**src/rtl/rv32i_types.sv**
```systemverilog
// Shared pipeline types: skid-register state encoding and per-entry update operations.
package rv32i_types;

  localparam int PIPE_SKID_OCC_W = 2;

  typedef enum logic [1:0] {
    PSK_EMPTY = 2'd0,
    PSK_BUSY  = 2'd1,
    PSK_FULL  = 2'd2
  } pipe_skid_state_t;

  typedef enum logic [1:0] {
    MAIN_HOLD      = 2'd0,
    MAIN_LOAD_IN   = 2'd1,
    MAIN_LOAD_SKID = 2'd2,
    MAIN_CLEAR     = 2'd3
  } pipe_skid_main_op_t;

  typedef enum logic [1:0] {
    SKID_HOLD    = 2'd0,
    SKID_LOAD_IN = 2'd1,
    SKID_CLEAR   = 2'd2
  } pipe_skid_skid_op_t;

  // State encoding doubles as the held-entry count.
  function automatic logic [PIPE_SKID_OCC_W-1:0] psk_occupancy(input pipe_skid_state_t st);
    case (st)
      PSK_BUSY: psk_occupancy = 2'd1;
      PSK_FULL: psk_occupancy = 2'd2;
      default:  psk_occupancy = 2'd0;
    endcase
  endfunction

endpackage

```
**src/rtl/pipe_skid_reg.sv**
```systemverilog
// Two-entry skid register cutting the ready path between pipeline stages.
// Handshake: a transfer happens on a rising edge where valid and ready are both high; valid never waits on ready.
module pipe_skid_reg
  import rv32i_types::*;
#(
  parameter int WIDTH          = 32,
  parameter bit CLEAR_ON_EMPTY = 1'b1,
  parameter int CNT_WIDTH      = 32
) (
  input  logic                       clk,
  input  logic                       rst,
  input  logic                       flush_i,
  input  logic                       in_valid_i,
  input  logic [WIDTH-1:0]           in_data_i,
  output logic                       in_ready_o,
  output logic                       out_valid_o,
  output logic [WIDTH-1:0]           out_data_o,
  input  logic                       out_ready_i,
  output logic [PIPE_SKID_OCC_W-1:0] occupancy_o,
  output logic [CNT_WIDTH-1:0]       stall_cnt_o,
  output pipe_skid_state_t           dbg_state_o
);

  pipe_skid_state_t   r_state;
  pipe_skid_state_t   w_state_nxt;
  pipe_skid_main_op_t w_main_op;
  pipe_skid_skid_op_t w_skid_op;

  logic [WIDTH-1:0]     r_main;
  logic [WIDTH-1:0]     r_skid;
  logic [CNT_WIDTH-1:0] r_stall_cnt;

  logic w_in_fire;
  logic w_out_fire;
  logic w_stall;

  // Ready is decoded from registered state only, so out_ready_i never reaches in_ready_o.
  assign in_ready_o  = (r_state != PSK_FULL);
  assign out_valid_o = (r_state != PSK_EMPTY);
  assign out_data_o  = r_main;
  assign occupancy_o = psk_occupancy(r_state);
  assign stall_cnt_o = r_stall_cnt;
  assign dbg_state_o = r_state;

  assign w_in_fire  = in_valid_i & in_ready_o;
  assign w_out_fire = out_valid_o & out_ready_i;
  assign w_stall    = out_valid_o & ~out_ready_i;

  always_comb begin
    w_state_nxt = r_state;
    w_main_op   = MAIN_HOLD;
    w_skid_op   = SKID_HOLD;
    if (flush_i) begin
      w_state_nxt = PSK_EMPTY;
      w_main_op   = MAIN_CLEAR;
      w_skid_op   = SKID_CLEAR;
    end else begin
      case (r_state)
        PSK_EMPTY: begin
          if (w_in_fire) begin
            w_state_nxt = PSK_BUSY;
            w_main_op   = MAIN_LOAD_IN;
          end
        end
        PSK_BUSY: begin
          if (w_in_fire && w_out_fire) begin
            w_main_op = MAIN_LOAD_IN;
          end else if (w_in_fire) begin
            w_state_nxt = PSK_FULL;
            w_skid_op   = SKID_LOAD_IN;
          end else if (w_out_fire) begin
            w_state_nxt = PSK_EMPTY;
            w_main_op   = MAIN_CLEAR;
          end
        end
        PSK_FULL: begin
          if (w_out_fire) begin
            w_state_nxt = PSK_BUSY;
            w_main_op   = MAIN_LOAD_SKID;
            w_skid_op   = SKID_CLEAR;
          end
        end
        default: begin
          w_state_nxt = PSK_EMPTY;
          w_main_op   = MAIN_CLEAR;
          w_skid_op   = SKID_CLEAR;
        end
      endcase
    end
  end

  always_ff @(posedge clk) begin
    if (rst) begin
      r_state <= PSK_EMPTY;
    end else begin
      r_state <= w_state_nxt;
    end
  end

  // Clear operations only zero an entry when bubbles are requested; otherwise stale data stays.
  always_ff @(posedge clk) begin
    if (rst) begin
      r_main <= '0;
    end else begin
      case (w_main_op)
        MAIN_LOAD_IN:   r_main <= in_data_i;
        MAIN_LOAD_SKID: r_main <= r_skid;
        MAIN_CLEAR:     if (CLEAR_ON_EMPTY) r_main <= '0;
        default:        r_main <= r_main;
      endcase
    end
  end

  always_ff @(posedge clk) begin
    if (rst) begin
      r_skid <= '0;
    end else begin
      case (w_skid_op)
        SKID_LOAD_IN: r_skid <= in_data_i;
        SKID_CLEAR:   if (CLEAR_ON_EMPTY) r_skid <= '0;
        default:      r_skid <= r_skid;
      endcase
    end
  end

  // Flush does not touch the counter: a flushed stall cycle was still a stall.
  always_ff @(posedge clk) begin
    if (rst) begin
      r_stall_cnt <= '0;
    end else if (w_stall && (r_stall_cnt != {CNT_WIDTH{1'b1}})) begin
      r_stall_cnt <= r_stall_cnt + 1'b1;
    end
  end

endmodule

```
**config.mk**
```make
export PLATFORM = ihp-sg13g2
export DESIGN_NAME = pipe_skid_reg
export DESIGN_NICKNAME = d
export VERILOG_FILES = /design/src/rtl/rv32i_types.sv /design/src/rtl/pipe_skid_reg.sv
export SDC_FILE = /design/constraint.sdc
export NUM_CORES = 1
export LEC_CHECK = 0
export ABC_AREA = 1
export BUFFER_PORTS_ARGS = -buffer_cell sg13g2_buf_4
export CAP_MARGIN = 30
export CORE_MARGIN = 35
export CORE_UTILIZATION = 55
export CTS_CLUSTER_DIAMETER = 150
export DETAILED_ROUTE_END_ITERATION = 10
export PLACE_DENSITY_LB_ADDON = 0.3
export SETUP_SLACK_MARGIN = 0.05
export SLEW_MARGIN = 20
export SYNTH_ARGS = -nofsm -noshare
export SYNTH_HDL_FRONTEND = slang
export SYNTH_SLANG_ARGS = --single-unit
```
**constraint.sdc**
```tcl
create_clock -name clk -period 4.05 [get_ports clk]
set_input_delay 1.215 -clock clk [delete_from_list [all_inputs] [get_ports clk]]
set_output_delay 1.215 -clock clk [all_outputs]
set_load 0.05 [all_outputs]
```
After elaboration in Yosys (flattened, before gate mapping)

Index checks and enable logic that the tools add are counted.

Bitwise operators: 4
Add/sub/neg operators: 1
Reduce and logical (&&, ||, !) cells: 8
Mux-type cells: 19
Eq/ne operators: 13

Operator list:

| cell                                                            | count |
|---|---|
| 32-bit one-hot mux with 3 select lines                          | 1 |
| 32-bit one-hot mux with 2 select lines                          | 1 |
| 32-bit by 1-bit adder with 32-bit output, second input constant | 1 |
| 32-bit inequality test, second input constant                   | 1 |
| 2-bit 2-to-1 mux                                                | 11 |
| 2-bit one-hot mux with 3 select lines                           | 3 |
| 2-bit == test, second input constant                            | 4 |
| 2-bit inequality test, second input constant                    | 4 |
| 2-bit by 1-bit == test with 1-bit output, second input constant | 3 |
| 2-bit one-hot mux with 2 select lines                           | 1 |
| 4-bit AND reduction                                             | 1 |
| 2-bit nonzero test                                              | 2 |
| 1-bit AND                                                       | 3 |
| 3-bit inequality test, second input constant                    | 1 |
| 3-bit nonzero test                                              | 1 |
| 1-bit logical AND                                               | 2 |
| 2-bit zero test                                                 | 1 |
| 1-bit 2-to-1 mux                                                | 2 |
| 2-bit OR reduction                                              | 1 |
| 1-bit inverter                                                  | 1 |

Input port bits: 37
Flip-flop bits (word level): 98

Longest topological paths before layout

Gate-level depths: netlist (run 1).

Depth in word-level cells: 9
Depth in mapped cells: 16

Worst setup path after synthesis (run 1)

OpenSTA, ideal clock, no wires.

Path kind: register -> output
Start: register r_state[1] (netlist: dbg_state_o[1])
End: output port in_ready_o
Data arrival time: 1.144 ns
Buffers on the path: 0
Path slack: 1.691 ns
Cell stages (with the launch flop): 4
Data required time: 2.835 ns
Cells stage by stage: dfrbpq_1 > inv_1 > nor2_1 > inv_1

Longest elaborated chain between the ends: 1

RTL lines:

| element                  | RTL line            | RTL |
|---|---|---|
| start: declaration       | pipe_skid_reg.sv:24 | `pipe_skid_state_t r_state;` |
| start signal: assignment | pipe_skid_reg.sv:96 | `r_state <= w_state_nxt;` |
| 2-bit inequality test    | pipe_skid_reg.sv:38 | `assign in_ready_o = (r_state != PSK_FULL);` |
| end: declaration         | pipe_skid_reg.sv:15 | `output logic in_ready_o,` |

No other way between the ends.

Worst setup path in the final report (run 1)

Start: register r_stall_cnt[2] (netlist: stall_cnt_o[2])
End: register r_stall_cnt[14] (netlist: stall_cnt_o[14])

Longest elaborated chain between the ends: 2
Elaborated cells between the ends (all ways): 3

RTL lines:

| element                                                                                          | RTL line             | RTL |
|---|---|---|
| start: declaration                                                                               | pipe_skid_reg.sv:31  | `logic [CNT_WIDTH-1:0] r_stall_cnt;` |
| start signal: assignment                                                                         | pipe_skid_reg.sv:131 | `r_stall_cnt <= r_stall_cnt + 1'b1;` |
| parallel branches: the longest is 2 deep, another holds 32-bit by 1-bit adder with 32-bit output | --                   |  |

Several ways; the timed one is not identified.
A chain may end at the register's enable or synchronous reset.

==> results of run 1 <==
critical path, delay by kind of cell, from the launching register on:
kind	cells	cell delay (ns)
AO/OA/AOI/OAI	1	0.06
flip-flops	1	0.21
buffers and inverters	2	0.36
AND/OR/NAND/NOR	13	1.96
Yosys cell counts:
cell type,instances,share of area (%)
nand2_2,2,0.24
nor2b_2,3,0.42
nor3_1,7,0.70
nor2b_1,11,1.1
nand2_1,93,7.4
buf_2,3,0.30
a21oi_1,51,5.1
o21ai_1,68,6.8
nor4_2,1,0.24
buf_4,3,0.48
a221oi_1,32,5.1
nand4_1,7,0.84
xnor2_1,10,1.6
nand2b_1,2,0.20
a21oi_2,1,0.16
dfrbpq_1,98,53
tiehi,1,0.080
nor4_1,1,0.12
nor2_1,28,2.2
buf_8,1,0.26
nand3_1,34,3.4
inv_1,105,6.3
nor3_2,9,1.6
and3_1,1,0.14
buf_1,32,2.6
path summary, 6_finish.rpt:
path | cells after the start | start | to | slack, ns
hold / removal | 2 | r_skid[2] | r_skid[2] | 0.29
setup / recovery | 16 | stall_cnt_o[2] | stall_cnt_o[14] | 1.35
setup reg to reg | 16 | stall_cnt_o[2] | stall_cnt_o[14] | 1.35
hold reg to reg | 2 | r_skid[2] | r_skid[2] | 0.29
sequential cells by signal (all words and copies together), names as in the netlist:
| register | count |
|---|---|
| r_skid | 32 |
| stall_cnt_o | 32 |
| dbg_state_o | 2 |
| out_data_o | 32 |
layout make-up:
class / instances / area, um^2 / share of cell area [%]
clock inverters: 14 / 76.2 / 0.643
multi-input cells: 361 / 3400 / 28.7
inverters: 105 / 572 / 4.82
repair buffers: 155 / 1890 / 16.0
clock buffers: 17 / 392 / 3.31
tie cells: 98 / 711 / 6.00
flip-flops and latches: 98 / 4800 / 40.5
power by group through the flow:
stage          Clock (mW)  Sequential (mW)  Combinational [mW]
4_1_cts             0.562             1.35               0.189
6_report            0.550             1.35               0.189
3_5_place_dp            0             1.37               0.188
2_1_floorplan           0             1.41              0.0669
5_1_grt             0.600             1.35               0.206
3_3_place_gp            0             1.37               0.184
routing by layer:
layer	up-vias	track usage (%)
Metal1	2447	-
Metal2	2068	17.9
Metal3	132	10.5
Metal4	2	0
Metal5	-	0
per-stage QoR:
step / hold slack, ns / instance area (um^2) / power, mW
floorplan: 0.267 / 9810 / 1.47
global placement: 0.276 / 11400 / 1.55
detailed placement: 0.280 / 11400 / 1.56
CTS: 0.291 / 11800 / 2.10
global route: 0.304 / 11800 / 2.16
finish: 0.291 / 11800 / 2.09
cell families (layout without fill, tap and decap cells):
kind of cell	count (synthesis)	after routing
and+or+nand+nor	199	199
AOI/OAI and AO/OA	152	152
buffers and inverters	144	291
DFF	98	98
xor gates and xnor gates	10	10
other	1	98
==> impl_metrics.toml, run 1 <==
[cts]
htreeDepth = 4
cts_buffer_depth = 2
cts_resized = 0
clockRootBuffer = "buf_4"
post-cts-setup-buffers = 0
cts_tree = "done"
clk_latency_ns = 0.34
cts.sinks = 98
cts_buffers = 17
clk_pin_slew_ns = 0.04
cts_hold_buf = 0

[worst_setup_path]
worstSetupStartpointType = "flop"
slowest_stage = "nand4_1"
cpMostUsedCell = "nor3_2"
cp_data_required_time_ns = 4.26
critPathMaxStageDelay_ns = 0.27
cp_max_fo = 8
worst_setup_path_end_kind = "flop"
cp_cell_sequence = "nand3_1 > nor3_2 > nand4_1 > nor3_2 > nand4_1 > nor3_2 > nand3_1 > nor3_2 > nand3_1 > nor3_2 > nand3_1 > buf_1 > buf_1 > nand2b_1 > nand2_1 > a21oi_1"
crit_type = "reg -> reg"
crit_arrival_ns = 2.91

[routing]
wl_metal4_um = 578
routed.top_layer = "Metal5"
firstDrtPassIters = 5
vias_per_cell = 5.48
antenna_left = 0
first_iter_violations = 246
wl_metal2_mm = 11.1
routed_wl_mm = 20.3
wire_per_inst_um = 23.9
drc = 0
via_count = 4649
wl_metal3_mm = 8.60

[final_layout]
area_delta_synth_final_pct = 30.1
fill_cells = 712
final_common_cell = "inv_1"
final_nets = 873
fin_cells = 848
final_cell_mix = "inv_1, buf_4, dfrbpq_1, tiehi, nand2_1"
num_antenna_cells = 0
final_layout_size_suffix_gt1_share_pct = 16.4
post-route-util_pct = 74.1

[synthesis]
yosysWarnings = 1
synth-compound-area-share_pct = 17.1
yosysSeqAreaShare_pct = 52.7
ys_ff_latch = 98
synth.mux.area_fraction_pct = 0
synth_comb_area_leader = "simple AND/OR/NAND/NOR gates"
syn_avg_cell_area_um2 = 15.1
postSynthCellCount = 604
synth_xor_area_share_pct = 1.59
yosys.area_share.simple_pct = 18.6
netlist_area_um2 = 9110
synth_cell_type_count = 25

[power]
seq_power_share_pct = 64.7
swShare_pct = 17.9
ir_drop_mv = 4.21
p_sw_mw = 0.376
total_leakage_power_nw = 337
powerDensity_nw_per_um2 = 177
clkPwrFrac_pct = 26.3
p_int_mw = 1.72
comb_power_share_pct = 9.0

[sta]
hold_viol = 0
final_max_slew_viol_count = 0
skew_ns = 0.00465
period_minus_slack_ns = 2.70
drv_fanout = 1
setup_slack_ns = 1.35
setup_viol = 0
rsz0062_at_grt = "false"
tightestPinTransition_ns = 0.334
timing.fmax_mhz = 370
slew_headroom_pct = 86.7
fin_tns_setup_ns = 0
period_share_pct = 66.7

[status]
violations = "max-fanout violations"
status = "complete, but fails checks"

[floorplanning]
die_area_um2 = 39500
die_x_um = 199
rows = 33
core_um2 = 16000
n_tap_cell = 0
initial_core_util_pct = 57.0
io_pins = 107
fp.dieH_um = 199

[place]
routabilityCongestion = 0.540
hpwlAfterDp_mm = 16.9
pre_cts_ws_ns = 1.37
port_buffers = 106
placedCellCount = 817

[grt]
grt_pass1_vias = 4632
overflow = 0
grt_util_all_layers_pct = 6.90
grt_pass1_wl_mm = 31.4
antenna_found_initial = 0
grt_max_degree = 17

[hold_path]
hold_class = "reg -> reg"

[job]
cap_violations = 0
Note: power is estimated with default switching activity, not from simulation.
==> inputs of run 2 (changes only) <==
--- a/config.mk
+++ b/config.mk
@@ -9,7 +9,7 @@
 export BUFFER_PORTS_ARGS = -buffer_cell sg13g2_buf_4
 export CAP_MARGIN = 30
 export CORE_MARGIN = 35
-export CORE_UTILIZATION = 55
+export CORE_UTILIZATION = 50
 export CTS_CLUSTER_DIAMETER = 150
 export DETAILED_ROUTE_END_ITERATION = 10
 export PLACE_DENSITY_LB_ADDON = 0.3
==> constraint.sdc (replaced) <==
create_clock -name clk -period 2.2 [get_ports clk]
set_input_delay 0.66 -clock clk [delete_from_list [all_inputs] [get_ports clk]]
set_output_delay 0.66 -clock clk [all_outputs]
set_load 0.05 [all_outputs]
==> run 2 against run 1 <==
- the run ends with max-fanout violations, negative setup slack unresolved
- via count rose by 3.9%
- sequential cell count did not move
- sequential share of layout area shrank 1.6 points
- clock-buffer cell count is the same
- utilization shrank 2.8 points
- routed wire length is 6.6% higher
- non-clock buffer count grew 37
- power increased by 85%
- register-to-register slack got worse by 1.4 ns
- die area rose by 6.4%
- cell area rose by 4.3%
- critical path depth is the same
- critical endpoint is now stall_cnt_o[25]
==> impl_metrics.toml, run 2 (synthesized netlist as in run 1, its figures left out) <==
[sta]
skew_ns = 0.00420
period_minus_slack_ns = 2.28
drv_fanout = 1
final_max_slew_viol_count = 0
tightestPinTransition_ns = 0.382
period_share_pct = 104
rsz0062_at_grt = "true"
hold_viol = 0
setup_viol = 16
whs_ns = 0.291
slew_headroom_pct = 84.8
timing.fmax_mhz = 438
setup_slack_ns = -0.0831

[worst_setup_path]
crit_arrival_ns = 2.48
cp_data_required_time_ns = 2.40
worst_setup_path_end_kind = "flop"
path_delay_family = "simple AND/OR/NAND/NOR gates"
cpMostUsedCell = "nor3_2"
slowest_stage = "dfrbpq_2"
crit_type = "reg -> reg"
path_buf_inv = 2
critPathMaxStageDelay_ns = 0.20
cp_max_fo = 5
worstSetupStartpointType = "flop"
cp_cell_sequence = "nand3_1 > nor3_2 > nand4_1 > nor3_2 > nand4_1 > nor3_2 > nand3_1 > nor3_2 > nand3_1 > nor3_2 > nand3_1 > buf_2 > nand2_2 > buf_2 > nand2_1 > a21oi_1"

[power]
powerDensity_nw_per_um2 = 314
comb_power_share_pct = 9.2
swShare_pct = 18.4
ir_drop_mv = 2.99
clkPwrFrac_pct = 26.7
seq_power_share_pct = 64.2
total_leakage_power_nw = 391
p_sw_mw = 0.715
total_power_mw = 3.88
p_int_mw = 3.17

[floorplanning]
die_x_um = 205
core_um2 = 17300
initial_core_util_pct = 52.5
rows = 34
n_tap_cell = 0
io_pins = 107
fp.dieH_um = 205
die_area_um2 = 42000

[cts]
cts_hold_buf = 0
cts_buffer_depth = 2
clk_pin_slew_ns = 0.04
clockRootBuffer = "buf_4"
cts_tree = "done"
cts.sinks = 98
clk_latency_ns = 0.34
cts_buffers = 17
htreeDepth = 4

[place]
post_dp_cell_area_um2 = 11500
port_buffers = 106
pre_cts_ws_ns = -0.0134
routabilityCongestion = 0.522
hpwlAfterDp_mm = 16.8

[routing]
vias_per_cell = 5.46
drc = 0
first_iter_violations = 260
firstDrtPassIters = 4
routed_wl_mm = 21.7
via_count = 4828
wire_per_inst_um = 24.5
antenna_left = 0

[job]
cap_violations = 0

[final_layout]
multi_input_area_um2 = 3490
final_layout_size_suffix_gt1_share_pct = 21.1
final_cell_mix = "inv_1, buf_4, tiehi"
post-route-util_pct = 71.3
fill_cells = 810
area_delta_synth_final_pct = 35.7
register_area_um2 = 4810
final_nets = 910
final_common_cell = "inv_1"
num_antenna_cells = 0
final_cell_area_um2 = 12400

[status]
violations = "max-fanout violations, negative setup slack"
status = "complete, but fails checks"

[grt]
grt_pass1_wl_mm = 31.8
grt_util_all_layers_pct = 6.56
antenna_found_initial = 0
overflow = 0
grt_max_degree = 17
grt_pass1_vias = 4835

[hold_path]
hold_class = "reg -> reg"
## run 2: metal layers
metal	track usage, %	wire length (um)	up-vias
Metal1	-	-	2518
Metal2	16.6	11600	2166
Metal5	0	0	-
Metal3	10.3	9250	144
Metal4	0	808	0
## run 2: worst min-delay path, delay by kind of cell, from the launching register on
kind	cells	cell delay, ns
flip-flops	1	0.18
AO/OA/AOI/OAI	1	0.05
buffers and inverters	1	0.03
## run 2: area by class of cell
class / count / area share (%)
sequential: 98 / 38.9
multi-input combinational: 361 / 28.3
timing repair buffer: 192 / 18.6
tie: 98 / 5.76
inverter: 105 / 4.63
clock buffer: 17 / 3.17
clock inverter: 14 / 0.617
## run 2: timing repair
item / CTS / global route
setup buffers: 6 / 22
setup endpoints to repair: 20 / 32
resized for setup: 3 / 36
pin swaps: 2 / 10
hold endpoints to repair: 0 / 0
## run 2: path summary, 6_finish.rpt
check | start | end | slack [ns] | cells past startpoint
hold reg to reg | r_skid[19] | r_skid[19] | 0.29 | 2
setup reg to reg | stall_cnt_o[0] | stall_cnt_o[25] | -0.08 | 16
hold / removal | r_skid[19] | r_skid[19] | 0.29 | 2
setup / recovery | stall_cnt_o[0] | stall_cnt_o[25] | -0.08 | 16
## run 2: through the flow
step,TNS (ns),instances
finish,-0.640,885
floorplan,0,701
global route,-4.72,885
global placement,0,826
CTS,0,863
detailed placement,-0.0200,826
## run 2: power by group through the flow
stage	clock (mW)	combinational [mW]	sequential, mW
CTS	1.06	0.352	2.49
detailed placement	0	0.349	2.52
global route	1.12	0.388	2.49
floorplan	0	0.123	2.59
finish	1.04	0.355	2.49
global placement	0	0.344	2.52
==> inputs of run 3 (changes only) <==
--- a/config.mk
+++ b/config.mk
@@ -18,3 +18,4 @@
 export SYNTH_ARGS = -nofsm -noshare
 export SYNTH_HDL_FRONTEND = slang
 export SYNTH_SLANG_ARGS = --single-unit
+export TNS_END_PERCENT = 1
==> run 3 against run 2 <==
- clock-buffer cell count stayed put
- largest power group unchanged
- first-iteration DRC count fell by 11%
- sequential share of layout area increased by 0.90 points
- worst setup slack gained 0.11 ns
- critical endpoint unchanged
- the flow finishes with violations (max-fanout violations)
- critical path type unchanged
- sequential power hardly changed
- critical path depth stayed put
- cell count down 2.5%
- fmax up 4.9%
- register-to-register slack better by 0.11 ns
- power decreased by 0.19%
==> impl_metrics.toml, run 3 (synthesized netlist as in run 1, its figures left out) <==
[status]
status = "complete, but fails checks"
violations = "max-fanout violations"

[cts]
cts.sinks = 98
htreeDepth = 4
cts_buffer_depth = 2
cts_buffers = 17
clk_latency_ns = 0.34
clk_pin_slew_ns = 0.04
clockRootBuffer = "buf_4"
cts_tree = "done"

[sta]
period_minus_slack_ns = 2.18
skew_ns = 0.00391
period_share_pct = 98.9
whs_ns = 0.290
hold_viol = 0
tightestPinTransition_ns = 0.380
setup_viol = 0
timing.fmax_mhz = 460
final_max_slew_viol_count = 0
rsz0062_at_grt = "true"
slew_headroom_pct = 84.9
drv_fanout = 1

[hold_path]
hp-start = "r_skid[19]"
hold_class = "reg -> reg"

[final_layout]
final_cell_mix = "inv_1, buf_4, tiehi"
multi_input_area_um2 = 3430
area_delta_synth_final_pct = 32.6
post-route-util_pct = 69.7
final_common_cell = "inv_1"
fill_cells = 844
register_area_um2 = 4810
fin_cells = 863
final_layout_size_suffix_gt1_share_pct = 19.4
num_antenna_cells = 0
final_nets = 888

[floorplanning]
die_x_um = 205
initial_core_util_pct = 52.5
core_um2 = 17300
fp.dieH_um = 205
rows = 34
io_pins = 107
die_area_um2 = 42000
n_tap_cell = 0

[worst_setup_path]
worstSetupStartpointType = "flop"
cp_max_fo = 5
r2r_start = "stall_cnt_o[0]"
cp_data_required_time_ns = 2.40
worstSetupStartpoint = "stall_cnt_o[0]"
crit_arrival_ns = 2.38
crit_type = "reg -> reg"
worst_setup_path_end_kind = "flop"

[power]
powerDensity_nw_per_um2 = 321
total_leakage_power_nw = 400
ir_drop_mv = 3.26

[routing]
routed_wl_mm = 20.6
drc = 0
via_count = 4654
vias_per_cell = 5.39
wire_per_inst_um = 23.9
antenna_left = 0
first_iter_violations = 231
firstDrtPassIters = 4

[grt]
overflow = 0
grt_max_degree = 17
grt_pass1_vias = 4843
grt_util_all_layers_pct = 6.56
antenna_found_initial = 0
grt_pass1_wl_mm = 31.8

[job]
cap_violations = 0

[place]
hpwlAfterDp_mm = 16.8
port_buffers = 106
routabilityCongestion = 0.522
placedCellCount = 826
[run 3: cell count changes in the layout (fill, tap and decap cells not counted), moves of 2 or more]
| cell | before | now |
|---|---|---|
| buf_1 | 62 | 47 |
| nand2_1 | 81 | 88 |
| nand2_2 | 14 | 7 |
| a21oi_1 | 45 | 50 |
| a21oi_2 | 7 | 2 |
| buf_2 | 16 | 11 |
| buf_8 | 22 | 18 |
| buf_4 | 109 | 111 |
[run 3: stage by stage]
stage | setup slack, ns | TNS (ns) | instance area (um^2) | total power [mW]
final | 0.0244 | 0 | 12100 | 3.87
after global routing | -0.149 | -2.72 | 12100 | 4.00
after CTS | 0.0329 | 0 | 12000 | 3.90
after detailed placement | -0.0134 | -0.0200 | 11500 | 2.87
after global placement | 0.130 | 0 | 11500 | 2.86
after floorplan | 0.0988 | 0 | 9820 | 2.71
[run 3: what timing repair did]
action                     in CTS  in global routing
setup endpoints to repair      20                 32
hold buffers                    0                  0
setup buffers                   6                  0
resized for setup               1                 16
pin swaps                       2                  1
[run 3: final cells by class]
| cell class | count | area share [%] |
|---|---|---|
| clock buffer | 17 | 3.25 |
| inverter | 105 | 4.73 |
| clock inverter | 14 | 0.631 |
| sequential | 98 | 39.8 |
| tie | 98 | 5.89 |
| timing repair buffer | 170 | 17.3 |
| multi-input combinational | 361 | 28.4 |
[run 3: where the power goes]
group	total (mW)	switching (mW)	internal (mW)
Sequential	2.49	0.0206	2.47
Combinational	0.352	0.225	0.127
Clock	1.03	0.464	0.568
Total	3.87	0.709	3.17
[run 3: final timing paths]
path | endpoint | slack, ns | depth (start not counted)
hold / removal | r_skid[19] | 0.29 | 2
setup / recovery | stall_cnt_o[25] | 0.02 | 16
setup reg to reg | stall_cnt_o[25] | 0.02 | 16
hold reg to reg | r_skid[19] | 0.29 | 2
[run 3: metal layers]
metal	vias up	GRT usage [%]	wire length, um
Metal5	-	0	8
Metal4	2	0	626
Metal3	99	10.3	8960
Metal2	2079	16.5	11000
Metal1	2474	-	-
[run 3: worst max-delay path, stage by stage (launching register included)]
cell and delay [ns]:
dfrbpq_2 0.20, nand3_1 0.13, nor3_2 0.11, nand4_1 0.15, nor3_2 0.11, nand4_1 0.19, nor3_2 0.12, nand3_1 0.15
nor3_2 0.09, nand3_1 0.11, nor3_2 0.10, nand3_1 0.11, buf_2 0.13, nand2_2 0.08, buf_2 0.12, nand2_1 0.05
a21oi_1 0.07
